$ cat config.mk
export PLATFORM = ihp-sg13g2
export DESIGN_NAME = mem_line_arbiter
export DESIGN_NICKNAME = d
export VERILOG_FILES = /design/src/rtl/mem_line_arbiter.sv
export SDC_FILE = /design/constraint.sdc
export NUM_CORES = 1
export LEC_CHECK = 0
export BUFFER_PORTS_ARGS = -buffer_cell sg13g2_buf_1
export CAP_MARGIN = 0
export CORE_MARGIN = 17
export CORE_UTILIZATION = 35
export CTS_CLUSTER_SIZE = 8
export DETAILED_ROUTE_END_ITERATION = 16
export GPL_TIMING_DRIVEN = 0
export HOLD_SLACK_MARGIN = 0.1
export SKIP_CTS_REPAIR_TIMING = 1
export SYNTH_ARGS = -nofsm -noshare
export SYNTH_HDL_FRONTEND = slang
export SYNTH_SLANG_ARGS = --single-unit
$ cat constraint.sdc
create_clock -name clk -period 1.4 [get_ports clk]
set_clock_uncertainty 0.15 [all_clocks]
set_input_delay 0.28 -clock clk [delete_from_list [all_inputs] [get_ports clk]]
set_output_delay 0.28 -clock clk [all_outputs]
set_load 0.02 [all_outputs]
$ cat src/rtl/mem_line_arbiter.sv
// mem_line_arbiter: shares one line-wide main-memory port between the I-cache and D-cache miss engines.
// Latency: request -> done is 3 cycles minimum (IDLE grant, one BUSY cycle, RESP pulse); BUSY lasts until m_ready or timeout.
// Backpressure: requests are level-held until done; one transaction at a time, memory stalls by withholding m_ready.
//
// Ports:
//   clk, reset_n                    clock and asynchronous active-low reset
//   i_req_rd/i_addr -> i_rdata/i_done               I-cache line read channel
//   d_req_rd/d_req_wr/d_addr/d_wdata -> d_rdata/d_done   D-cache line read / write-back channel
//   m_read/m_write/m_addr/m_wdata <- m_rdata/m_ready     shared memory port
//   err_timeout                     one-cycle pulse when a transaction is aborted by the wait limit
//   i_grant_cnt/d_grant_cnt/conflict_cnt   saturating statistics counters
module mem_line_arbiter #(
    parameter int ADDR_W  = 16,
    parameter int LINE_W  = 64,
    parameter int CNT_W   = 16,
    parameter int TIMEOUT = 0
) (
    input  logic              clk,
    input  logic              reset_n,
    input  logic              i_req_rd,
    input  logic [ADDR_W-1:0] i_addr,
    output logic [LINE_W-1:0] i_rdata,
    output logic              i_done,
    input  logic              d_req_rd,
    input  logic              d_req_wr,
    input  logic [ADDR_W-1:0] d_addr,
    input  logic [LINE_W-1:0] d_wdata,
    output logic [LINE_W-1:0] d_rdata,
    output logic              d_done,
    output logic              m_read,
    output logic              m_write,
    output logic [ADDR_W-1:0] m_addr,
    output logic [LINE_W-1:0] m_wdata,
    input  logic [LINE_W-1:0] m_rdata,
    input  logic              m_ready,
    output logic              err_timeout,
    output logic [CNT_W-1:0]  i_grant_cnt,
    output logic [CNT_W-1:0]  d_grant_cnt,
    output logic [CNT_W-1:0]  conflict_cnt
);

    typedef enum logic [1:0] {
        ST_IDLE = 2'd0,
        ST_BUSY = 2'd1,
        ST_RESP = 2'd2
    } state_t;

    // Wait counter just wide enough to hold TIMEOUT; a single bit when no limit is configured.
    localparam int TW = (TIMEOUT > 1) ? $clog2(TIMEOUT + 1) : 1;

    state_t              state_q, state_d;
    logic                last_d_q, last_d_d;     // 1 = D side won the most recent conflict
    logic                side_d_q, side_d_d;     // owner of the in-flight transaction (1 = D)
    logic                op_wr_q, op_wr_d;
    logic [ADDR_W-3:0]   addr_q, addr_d;         // line address only; word offset is dropped
    logic [LINE_W-1:0]   wdata_q, wdata_d;
    logic [LINE_W-1:0]   i_rdata_q, i_rdata_d;
    logic [LINE_W-1:0]   d_rdata_q, d_rdata_d;
    logic [TW-1:0]       wait_q, wait_d;
    logic                to_q, to_d;
    logic [CNT_W-1:0]    i_grant_q, i_grant_d;
    logic [CNT_W-1:0]    d_grant_q, d_grant_d;
    logic [CNT_W-1:0]    conflict_q, conflict_d;

    logic i_pend, d_pend, both_pend, grant_d, timeout_hit;
    logic unused_addr_lsbs;

    // The word offset inside a line never reaches memory.
    assign unused_addr_lsbs = ^{i_addr[1:0], d_addr[1:0]};

    function automatic logic [CNT_W-1:0] sat_inc(input logic [CNT_W-1:0] v);
        return (&v) ? v : v + CNT_W'(1);
    endfunction

    assign i_pend    = i_req_rd;
    assign d_pend    = d_req_rd | d_req_wr;
    assign both_pend = i_pend & d_pend;
    // D wins when alone, or in a conflict when I was granted last.
    assign grant_d   = d_pend & (~i_pend | ~last_d_q);
    // wait_q counts completed BUSY cycles, so the limit trips in the TIMEOUT-th BUSY cycle.
    assign timeout_hit = (TIMEOUT > 0) && (wait_q == TW'(TIMEOUT - 1));

    always_comb begin
        state_d    = state_q;
        last_d_d   = last_d_q;
        side_d_d   = side_d_q;
        op_wr_d    = op_wr_q;
        addr_d     = addr_q;
        wdata_d    = wdata_q;
        i_rdata_d  = i_rdata_q;
        d_rdata_d  = d_rdata_q;
        wait_d     = wait_q;
        to_d       = 1'b0;
        i_grant_d  = i_grant_q;
        d_grant_d  = d_grant_q;
        conflict_d = conflict_q;

        case (state_q)
            ST_IDLE: begin
                if (both_pend) begin
                    conflict_d = sat_inc(conflict_q);
                end
                if (i_pend || d_pend) begin
                    side_d_d = grant_d;
                    // A simultaneous read+write from D is a write-back.
                    op_wr_d  = grant_d & d_req_wr;
                    addr_d   = grant_d ? d_addr[ADDR_W-1:2] : i_addr[ADDR_W-1:2];
                    wdata_d  = grant_d ? d_wdata : '0;
                    wait_d   = '0;
                    if (both_pend) begin
                        last_d_d = grant_d;
                    end
                    if (grant_d) begin
                        d_grant_d = sat_inc(d_grant_q);
                    end else begin
                        i_grant_d = sat_inc(i_grant_q);
                    end
                    state_d = ST_BUSY;
                end
            end
            ST_BUSY: begin
                if (m_ready) begin
                    if (!op_wr_q) begin
                        if (side_d_q) begin
                            d_rdata_d = m_rdata;
                        end else begin
                            i_rdata_d = m_rdata;
                        end
                    end
                    state_d = ST_RESP;
                end else if (timeout_hit) begin
                    to_d    = 1'b1;
                    state_d = ST_RESP;
                end else begin
                    wait_d = wait_q + TW'(1);
                end
            end
            ST_RESP: begin
                state_d = ST_IDLE;
            end
            default: begin
                state_d = ST_IDLE;
            end
        endcase
    end

    always_ff @(posedge clk or negedge reset_n) begin
        if (!reset_n) begin
            state_q    <= ST_IDLE;
            last_d_q   <= 1'b0;
            side_d_q   <= 1'b0;
            op_wr_q    <= 1'b0;
            addr_q     <= '0;
            wdata_q    <= '0;
            i_rdata_q  <= '0;
            d_rdata_q  <= '0;
            wait_q     <= '0;
            to_q       <= 1'b0;
            i_grant_q  <= '0;
            d_grant_q  <= '0;
            conflict_q <= '0;
        end else begin
            state_q    <= state_d;
            last_d_q   <= last_d_d;
            side_d_q   <= side_d_d;
            op_wr_q    <= op_wr_d;
            addr_q     <= addr_d;
            wdata_q    <= wdata_d;
            i_rdata_q  <= i_rdata_d;
            d_rdata_q  <= d_rdata_d;
            wait_q     <= wait_d;
            to_q       <= to_d;
            i_grant_q  <= i_grant_d;
            d_grant_q  <= d_grant_d;
            conflict_q <= conflict_d;
        end
    end

    // Strobes and done pulses decode straight from registered state, so an
    // asynchronous reset clears them without waiting for a clock.
    assign m_read       = (state_q == ST_BUSY) & ~op_wr_q;
    assign m_write      = (state_q == ST_BUSY) &  op_wr_q;
    assign m_addr       = {addr_q, 2'b00};
    assign m_wdata      = wdata_q;
    assign i_done       = (state_q == ST_RESP) & ~side_d_q;
    assign d_done       = (state_q == ST_RESP) &  side_d_q;
    assign i_rdata      = i_rdata_q;
    assign d_rdata      = d_rdata_q;
    assign err_timeout  = to_q;
    assign i_grant_cnt  = i_grant_q;
    assign d_grant_cnt  = d_grant_q;
    assign conflict_cnt = conflict_q;

endmodule

-- Word-level counts from Yosys, hierarchy flattened
Index checks and enable logic that the tools add are counted.
- register bits after elaboration: 259
- latch bits: 0
- bits in writable memories: 0
- bits in read-only memories: 0
- input bits: 166
- output and inout bits: 261
- memories kept: 0
- add/sub/neg operators: 3
- multipliers: 0
- divide/modulo/power cells: 0
- magnitude comparators: 0
- equality and inequality tests: 4
- shift-type cells: 0
- multiplexer cells: 5
- bitwise gates (word level): 17
- reduce and logical (&&, ||, !) cells: 13
- operator list (cell ; count):
    two-way mux 64 bit ; 1
    adder 16 x 1 -> 16 bit, second input constant ; 3
    AND reduction 16 bit ; 3
    AND reduction 4 bit ; 4
    two-way mux 14 bit ; 1
    NOT 1 bit ; 8
    AND 1 bit ; 7
    AND reduction 3 bit ; 2
    two-way mux 2 bit ; 2
    != test 2 bit, second input constant ; 2
    case mux 2 bit (2 select lines) ; 1
    AND reduction 2 bit ; 2
    == test 2 x 1 -> 1 bit, second input constant ; 1
    == test 2 bit, second input constant ; 1
    logical NOT 2 bit ; 1
    bitwise OR 1 bit ; 2
    logical OR 1 bit ; 1

-- Depth between registers and ports, before layout
Gate-level depths: netlist (run 1).
- word-level depth: 5
- depth in mapped cells: 7
- gate-level depth less buffers: 5

-- Least setup slack after synthesis (run 1)
Ideal clock, no wire load.
- kind: input -> register
- start: in d_req_wr
- end: reg d_grant_q[11], in the netlist d_grant_cnt[11]
- library setup time: 0.125 ns
- arrival: 1.165 ns
- required time: 1.125 ns
- setup slack: -0.039 ns
- stages: 7
- path buffers: 2
- cells stage by stage: or2_1 buf_2 nand4_1 buf_4 nor4_2 nand4_1 xnor2_1
- longest elaborated chain between the ends: 3
- elaborated cells on any way between the ends: 4
- those cells by class: 2 x bitwise; 2 x reduce/logical
- RTL lines (what ; RTL line ; source):
    from (decl) ; 25 ; input logic d_req_wr,
    bitwise OR 1 bit * ; 76 ; assign d_pend = d_req_rd | d_req_wr;
    AND 1 bit or logical OR 1 bit (tied branches) ; 79, 103 ;
    AND reduction 4 bit (no source line) * ; -- ;
    to (signal assigned) ; 174 ; d_grant_q <= d_grant_d;
    to (decl) ; 62 ; logic [CNT_W-1:0] d_grant_q, d_grant_d;
Mark *: on every way between the ends. The rest lies on a longest branch, timed or not.
A chain may end at the register's enable or synchronous reset.

-- Worst setup path in the final report (run 1)
- start: reg state_q[1]
- end: reg wdata_q[28], in the netlist m_wdata[28]
- longest elaborated chain between the ends: 2
- RTL lines (what ; RTL line ; source):
    from (decl) ; 51 ; state_t state_q, state_d;
    from (signal assigned) ; 163 ; state_q <= state_d;
    logical NOT 2 bit ; 98 ; case (state_q)
    AND reduction 2 bit (no source line) ; -- ;
    to (signal assigned) ; 168 ; wdata_q <= wdata_d;
    to (decl) ; 56 ; logic [LINE_W-1:0] wdata_q, wdata_d;
No other way between the ends.

==> impl_metrics.py, run 1 <==
metrics = {
    "sta": {
        "slew_headroom_pct": 88.8,
        "rsz0062_at_grt": "yes",
        "period_share_pct": 98.4,
        "setup_ws_ns": 0.0218,
        "final-hold-violation-count": 0,
        "drv_fanout": 0,
        "worstMarginPinSlew_ns": 0.281,
        "setup_tns_ns": 0,
        "layout_min_cycle_time_ns": 1.38,
        "setup_viol": 0,
        "drv_slew": 0,
        "whs_ns": 0.127,
        "fmax_mhz": 726,
    },
    "route": {
        "dr_wl_metal3_mm": 23.8,
        "metal4_length_mm": 2.08,
        "viasPerCell": 5.94,
        "detail_route.wl_per_cell_um": 34.9,
        "wl_metal2_mm": 27.4,
        "drt-total-wl_mm": 53.3,
        "drc": 0,
        "drtPass1Iterations": 4,
        "ant_nets": 0,
        "vias": 9075,
        "drt_iter0_drc": 438,
    },
    "floorplanning": {
        "coreArea_um2": 52300,
        "dieArea_um2": 70100,
        "ios": 427,
        "tapCellCount": 0,
        "rows": 60,
        "die_width_um": 265,
        "die_h_um": 265,
        "start_util_pct": 35.7,
    },
    "worst_setup_path": {
        "slowest_delay_ns": 0.19,
        "crit_chain": "nor2_2 > buf_1 > and3_2 > buf_8 > buf_1 > buf_2 > a22oi_1 > inv_1",
        "path_class": "reg -> reg",
        "critical_path_arrival_ns": 1.41,
        "reg2reg_depth": 8,
        "worstReg2RegEnd": "m_wdata[28]",
        "cp_slowest_cell": "dfrbpq_2",
        "endpoint_kind": "flop",
        "r2r_start": "state_q[1]",
        "required_ns": 1.43,
        "cp_max_fo": 8,
        "crit_path_frequent_cell": "buf_1",
        "rrSetupSlack_ns": 0.02,
        "start_kind": "flop",
    },
    "yosys": {
        "synth_flop_cell": "dfrbpq_1",
        "syn-cell-area_um2": 18600,
        "synth_top_area_cell": "dfrbpq_1",
        "synth-seq-area-share_pct": 68.0,
        "synth_top_area_share_pct": 68.0,
        "ys_top_cells_by_area": "dfrbpq_1, mux2_1, a22oi_1",
        "avgSynthCellArea_um2": 23.8,
        "netlist_instances": 785,
        "synth_seq_cells": 259,
        "synth_warnings": 1,
        "synth_cell_types": 28,
    },
    "min_path": {
        "min-delay-start": "addr_q[5]",
        "hold_path_end": "addr_q[5]",
        "hold_path_depth": 2,
        "hp-class": "reg -> reg",
    },
    "power_and_ir_drop": {
        "power.leakage_nw": 1790,
        "powerDensity_nw_per_um2": 1110,
        "peakVddDrop_mv": 13.7,
    },
    "finish": {
        "diodes": 0,
        "fin_util_pct": 53.3,
        "n_fill_cell": 2629,
        "layout.nets": 1689,
        "syn_to_final_growth_pct": 49.5,
        "layout_common_cells": "buf_1, dfrbpq_1, dlygate4sd3_1, mux2_1, a22oi_1",
        "drive_above_1_share_pct": 9.48,
        "final_common_cell": "buf_1",
    },
    "global_routing": {
        "track_usage_pct": 8.46,
        "gr-total-overflow": 0,
        "antenna_found_initial": 0,
        "grt_start_max_net_pins": 9,
        "grt_pass1_wl_mm": 67.4,
        "grt_pass1_vias": 8593,
    },
    "placed_design": {
        "post-place-ws_ns": -0.606,
        "gp_congestion": 0.578,
        "dp_hpwl_mm": 38.7,
        "port_buffers": 419,
    },
    "clock_tree": {
        "htreeDepth": 3,
        "cts_buffer_depth": 3,
        "clkSinkCount": 259,
        "cts_buffers": 42,
        "cts_tree": "built",
        "cts_root_buffer": "buf_8",
        "insertion_delay_ns": 0.30,
        "clk_pin_slew_ns": 0.03,
    },
    "status": {
        "outcome": "completed",
    },
    "run": {
        "maxCapViolCount": 0,
    },
}
-- final cells by class --
class | count | area, um^2 | share of cell area (%)
multi-input combinational | 406 | 5260 | 18.9
timing repair buffer | 694 | 6890 | 24.7
clock buffer | 50 | 2070 | 7.43
buffer | 41 | 532 | 1.91
sequential | 259 | 12700 | 45.5
inverter | 76 | 414 | 1.48
tie | 3 | 21.8 | 0.0781
-- sequential cells by signal (all words and copies together), names as in the netlist, 2 cells and up --
| signal | cells |
|---|---|
| conflict_cnt | 16 |
| i_grant_cnt | 16 |
| state_q | 2 |
| d_grant_cnt | 16 |
| i_rdata | 64 |
| d_rdata | 64 |
| addr_q | 14 |
| m_wdata | 64 |
-- layer usage --
metal	GRT usage, %	part of all wire [%]	vias up
Metal1	-	-	4411
Metal2	19.8	51	4412
Metal3	14.5	45	246
Metal4	0	3.9	6
Metal5	0	0.058	-
-- critical path: cells and delay by family (launching register included) --
kind	cells	cell delay [ns]
buffers and inverters	5	0.53
and+or+nand+nor	2	0.30
DFF	1	0.19
AOI/OAI and AO/OA	1	0.10
-- worst max path at each step --
stage               startpoint               end  slack [ns]  depth (start not counted)
finish              state_q[1]       m_wdata[28]        0.02                          8
global route        state_q[1]       m_wdata[28]       -0.04                          8
CTS                 state_q[0]        d_rdata[7]       -0.61                          8
detailed placement    d_req_wr         addr_q[8]       -0.61                         10
global placement       reset_n  conflict_cnt[15]       -5.43                          1
floorplan             d_req_wr   d_grant_cnt[11]       0.009                          7
-- kinds of logic (layout without fill, tap and decap cells) --
logic type,after synthesis,after routing,synth area share (%)
muxes,137,137,13.3
xor gates and xnor gates,26,26,2.02
other,1,3,0.0389
AOI/OAI and AO/OA,100,100,5.65
buffers and inverters,119,861,4.13
and+or+nand+nor,143,143,6.78
DFF,259,259,68.0
-- metrics by stage --
step	area, um^2	total power, mW	std cells
4_1_cts	24400	30.0	1337
3_5_place_dp	22300	23.0	1287
3_3_place_gp	21700	22.8	1206
2_1_floorplan	18700	19.6	787
6_report	27900	31.0	1529
5_1_grt	27900	32.1	1529
-- synthesized netlist by cell type, types with 3 or more instances --
cell type / count
xnor2_1: 20
nand2b_1: 3
or2_1: 4
xor2_1: 6
a21oi_1: 11
nor2b_1: 5
nand3_1: 21
nor2_1: 16
inv_1: 76
mux2_1: 137
o21ai_1: 9
buf_2: 16
dfrbpq_1: 259
nand2_1: 53
and2_1: 7
buf_1: 25
nor3_1: 9
nand4_1: 13
and4_1: 3
a22oi_1: 78
-- power by group --
part	switching (mW)	internal (mW)	total, mW
sequential	1.14	14.3	15.4
clock	2.31	4.71	7.02
combinational	4.88	3.65	8.53
total	8.34	22.6	31.0
No activity file was read; power rests on OpenSTA's default activity.
==> inputs of run 2 (changes only) <==
ABC_AREA = 1   (was not set)
==> run 2 against run 1 <==
Net effect:
- critical endpoint is now conflict_cnt[13]
- sequential share of layout area down 3.0 points
- the run now ends with setup timing unresolved
- highest routed layer is now Metal4
- clock power down 0.6%
- global-route usage rose by 0.52 points
- cell count is 29% higher
==> impl_metrics.py, run 2 <==
metrics = {
    "placed_design": {
        "port_buffers": 419,
        "dp_cells": 1682,
        "gp_congestion": 0.587,
        "post_dp_cell_area_um2": 23900,
        "dp_hpwl_mm": 43.4,
        "post-place-ws_ns": -0.934,
    },
    "status": {
        "violations": "setup timing",
        "outcome": "finished with violations",
    },
    "clock_tree": {
        "clkSinkCount": 259,
        "cts_root_buffer": "buf_8",
        "cts_buffers": 42,
        "cts_tree": "built",
        "clk_pin_slew_ns": 0.03,
        "htreeDepth": 3,
        "cts_buffer_depth": 3,
        "insertion_delay_ns": 0.30,
    },
    "power_and_ir_drop": {
        "switching_power_mw": 8.54,
        "powerDensity_nw_per_um2": 1020,
        "p_total_mw": 30.3,
        "pwr-share-comb_pct": 27.2,
        "peakVddDrop_mv": 12.9,
        "power.leakage_nw": 1880,
        "swShare_pct": 28.2,
        "pwr-share-seq_pct": 49.8,
        "clkPwrFrac_pct": 23.0,
        "internal_power_mw": 21.8,
    },
    "finish": {
        "n_fill_cell": 2938,
        "final_common_cell": "buf_1",
        "diodes": 0,
        "syn_to_final_growth_pct": 49.7,
        "multi_input_area_um2": 5970,
        "regArea_um2": 12700,
        "final_area_um2": 29900,
        "layoutNonFillerInstCount": 1967,
        "layout.nets": 2127,
        "drive_above_1_share_pct": 12.7,
        "layout_common_cells": "buf_1, dfrbpq_1, nand2_1, o21ai_1, inv_1",
        "fin_util_pct": 53.5,
    },
    "sta": {
        "period_share_pct": 143,
        "worstMarginPinSlew_ns": 0.346,
        "rsz0062_at_grt": "yes",
        "drv_slew": 0,
        "layout_min_cycle_time_ns": 2.00,
        "fmax_mhz": 501,
        "setup_viol": 219,
        "final-hold-violation-count": 0,
        "setup_ws_ns": -0.595,
        "whs_ns": 0.131,
        "drv_fanout": 0,
        "slew_headroom_pct": 86.2,
        "setup_tns_ns": -41.40,
    },
    "worst_setup_path": {
        "r2r_start": "conflict_cnt[0]",
        "cp_max_fo": 8,
        "endpoint_kind": "flop",
        "required_ns": 1.43,
        "rrSetupSlack_ns": -0.60,
        "critical_path_arrival_ns": 2.03,
        "start_kind": "flop",
        "path_class": "reg -> reg",
        "worstSetupStartpoint": "conflict_cnt[0]",
        "crit_path_end": "conflict_cnt[13]",
        "worstReg2RegEnd": "conflict_cnt[13]",
        "reg2reg_depth": 14,
    },
    "floorplanning": {
        "ios": 427,
        "die_width_um": 273,
        "coreArea_um2": 55800,
        "die_h_um": 273,
        "rows": 62,
        "dieArea_um2": 74400,
        "tapCellCount": 0,
        "start_util_pct": 35.8,
    },
    "yosys": {
        "synth_flop_cell": "dfrbpq_1",
        "netlist_instances": 1158,
        "ys_top_cells_by_area": "dfrbpq_1, o21ai_1, nand2_1",
        "syn-cell-area_um2": 20000,
        "synth_warnings": 1,
        "synth_top_area_share_pct": 63.6,
        "synth_cell_types": 26,
        "synth_top_area_cell": "dfrbpq_1",
        "synth_most_common_cell": "nand2_1",
        "yosys-top-cells-count": "nand2_1, dfrbpq_1, o21ai_1, inv_1, buf_1",
        "synth-seq-area-share_pct": 63.6,
        "avgSynthCellArea_um2": 17.2,
        "synth_seq_cells": 259,
    },
    "global_routing": {
        "use_metal4_pct": 0.178,
        "use_metal2_pct": 21.6,
        "grt_pass1_wl_mm": 77.2,
        "gr-total-overflow": 0,
        "top_usage_layer": "Metal2",
        "grt_start_max_net_pins": 9,
        "antenna_found_initial": 0,
        "grt_pass1_vias": 10300,
        "track_usage_pct": 8.97,
        "use_metal3_pct": 14.8,
    },
    "run": {
        "maxCapViolCount": 0,
    },
    "route": {
        "detail_route.wl_per_cell_um": 30.3,
        "ant_nets": 0,
        "drt_iter0_drc": 640,
        "drt-total-wl_mm": 59.5,
        "viasPerCell": 5.62,
        "vias": 11100,
        "drtPass1Iterations": 4,
        "drc": 0,
    },
    "min_path": {
        "hp-class": "in -> reg",
    },
}
## run 2: power groups by stage
stage	clock [mW]	sequential, mW	combinational [mW]
after global routing	7.31	15.3	8.93
final	6.98	15.1	8.25
after CTS	7.05	15.1	7.16
after floorplan	0	16.5	2.41
after global placement	0	15.3	6.76
after detailed placement	0	15.1	7.14
## run 2: layer usage
metal   part of all wire (%)  routed length (um)
Metal2                    54               32200
Metal3                    42               25300
Metal4                   3.4                2030
Metal5                     0                   0
## run 2: layout make-up
cell class                      count  share of cell area (%)
Timing Repair Buffer              757                    25.3
Tie cell                            3                  0.0729
Multi-Input combinational cell    662                    20.0
Clock buffer                       50                    6.94
Buffer                             66                    2.02
Inverter                          170                    3.15
Sequential cell                   259                    42.6
## run 2: worst min-delay path by stage
| stage | startpoint | to | cells past startpoint |
|---|---|---|---|
| 2_1_floorplan | last_d_q | last_d_q | 2 |
| 3_3_place_gp | i_rdata[19] | i_rdata[19] | 2 |
| 3_5_place_dp | d_rdata[57] | d_rdata[57] | 2 |
| 4_1_cts | i_addr[9] | addr_q[7] | 3 |
| 5_1_grt | i_req_rd | op_wr_q | 4 |
| 6_report | i_req_rd | op_wr_q | 4 |
## run 2: kinds of logic after synthesis
group	after synthesis	share of synthesized area (%)
flops	259	63.6
buf+inv	236	7.40
simple gates	392	15.8
other cells	1	0.0364
xor+xnor	28	2.04
compound gates	242	11.1
## run 2: critical path, stage by stage (launching register included)
cell and delay, ns:
dfrbpq_2 0.19, nand2_2 0.08, nor3_2 0.15, nand4_1 0.23
nor3_2 0.17, nand4_1 0.15, buf_2 0.13, nor3_2 0.12
nand3_1 0.10, buf_4 0.11, nand2_2 0.06, buf_8 0.09
buf_16 0.07, nand2_2 0.05, nand2_2 0.03
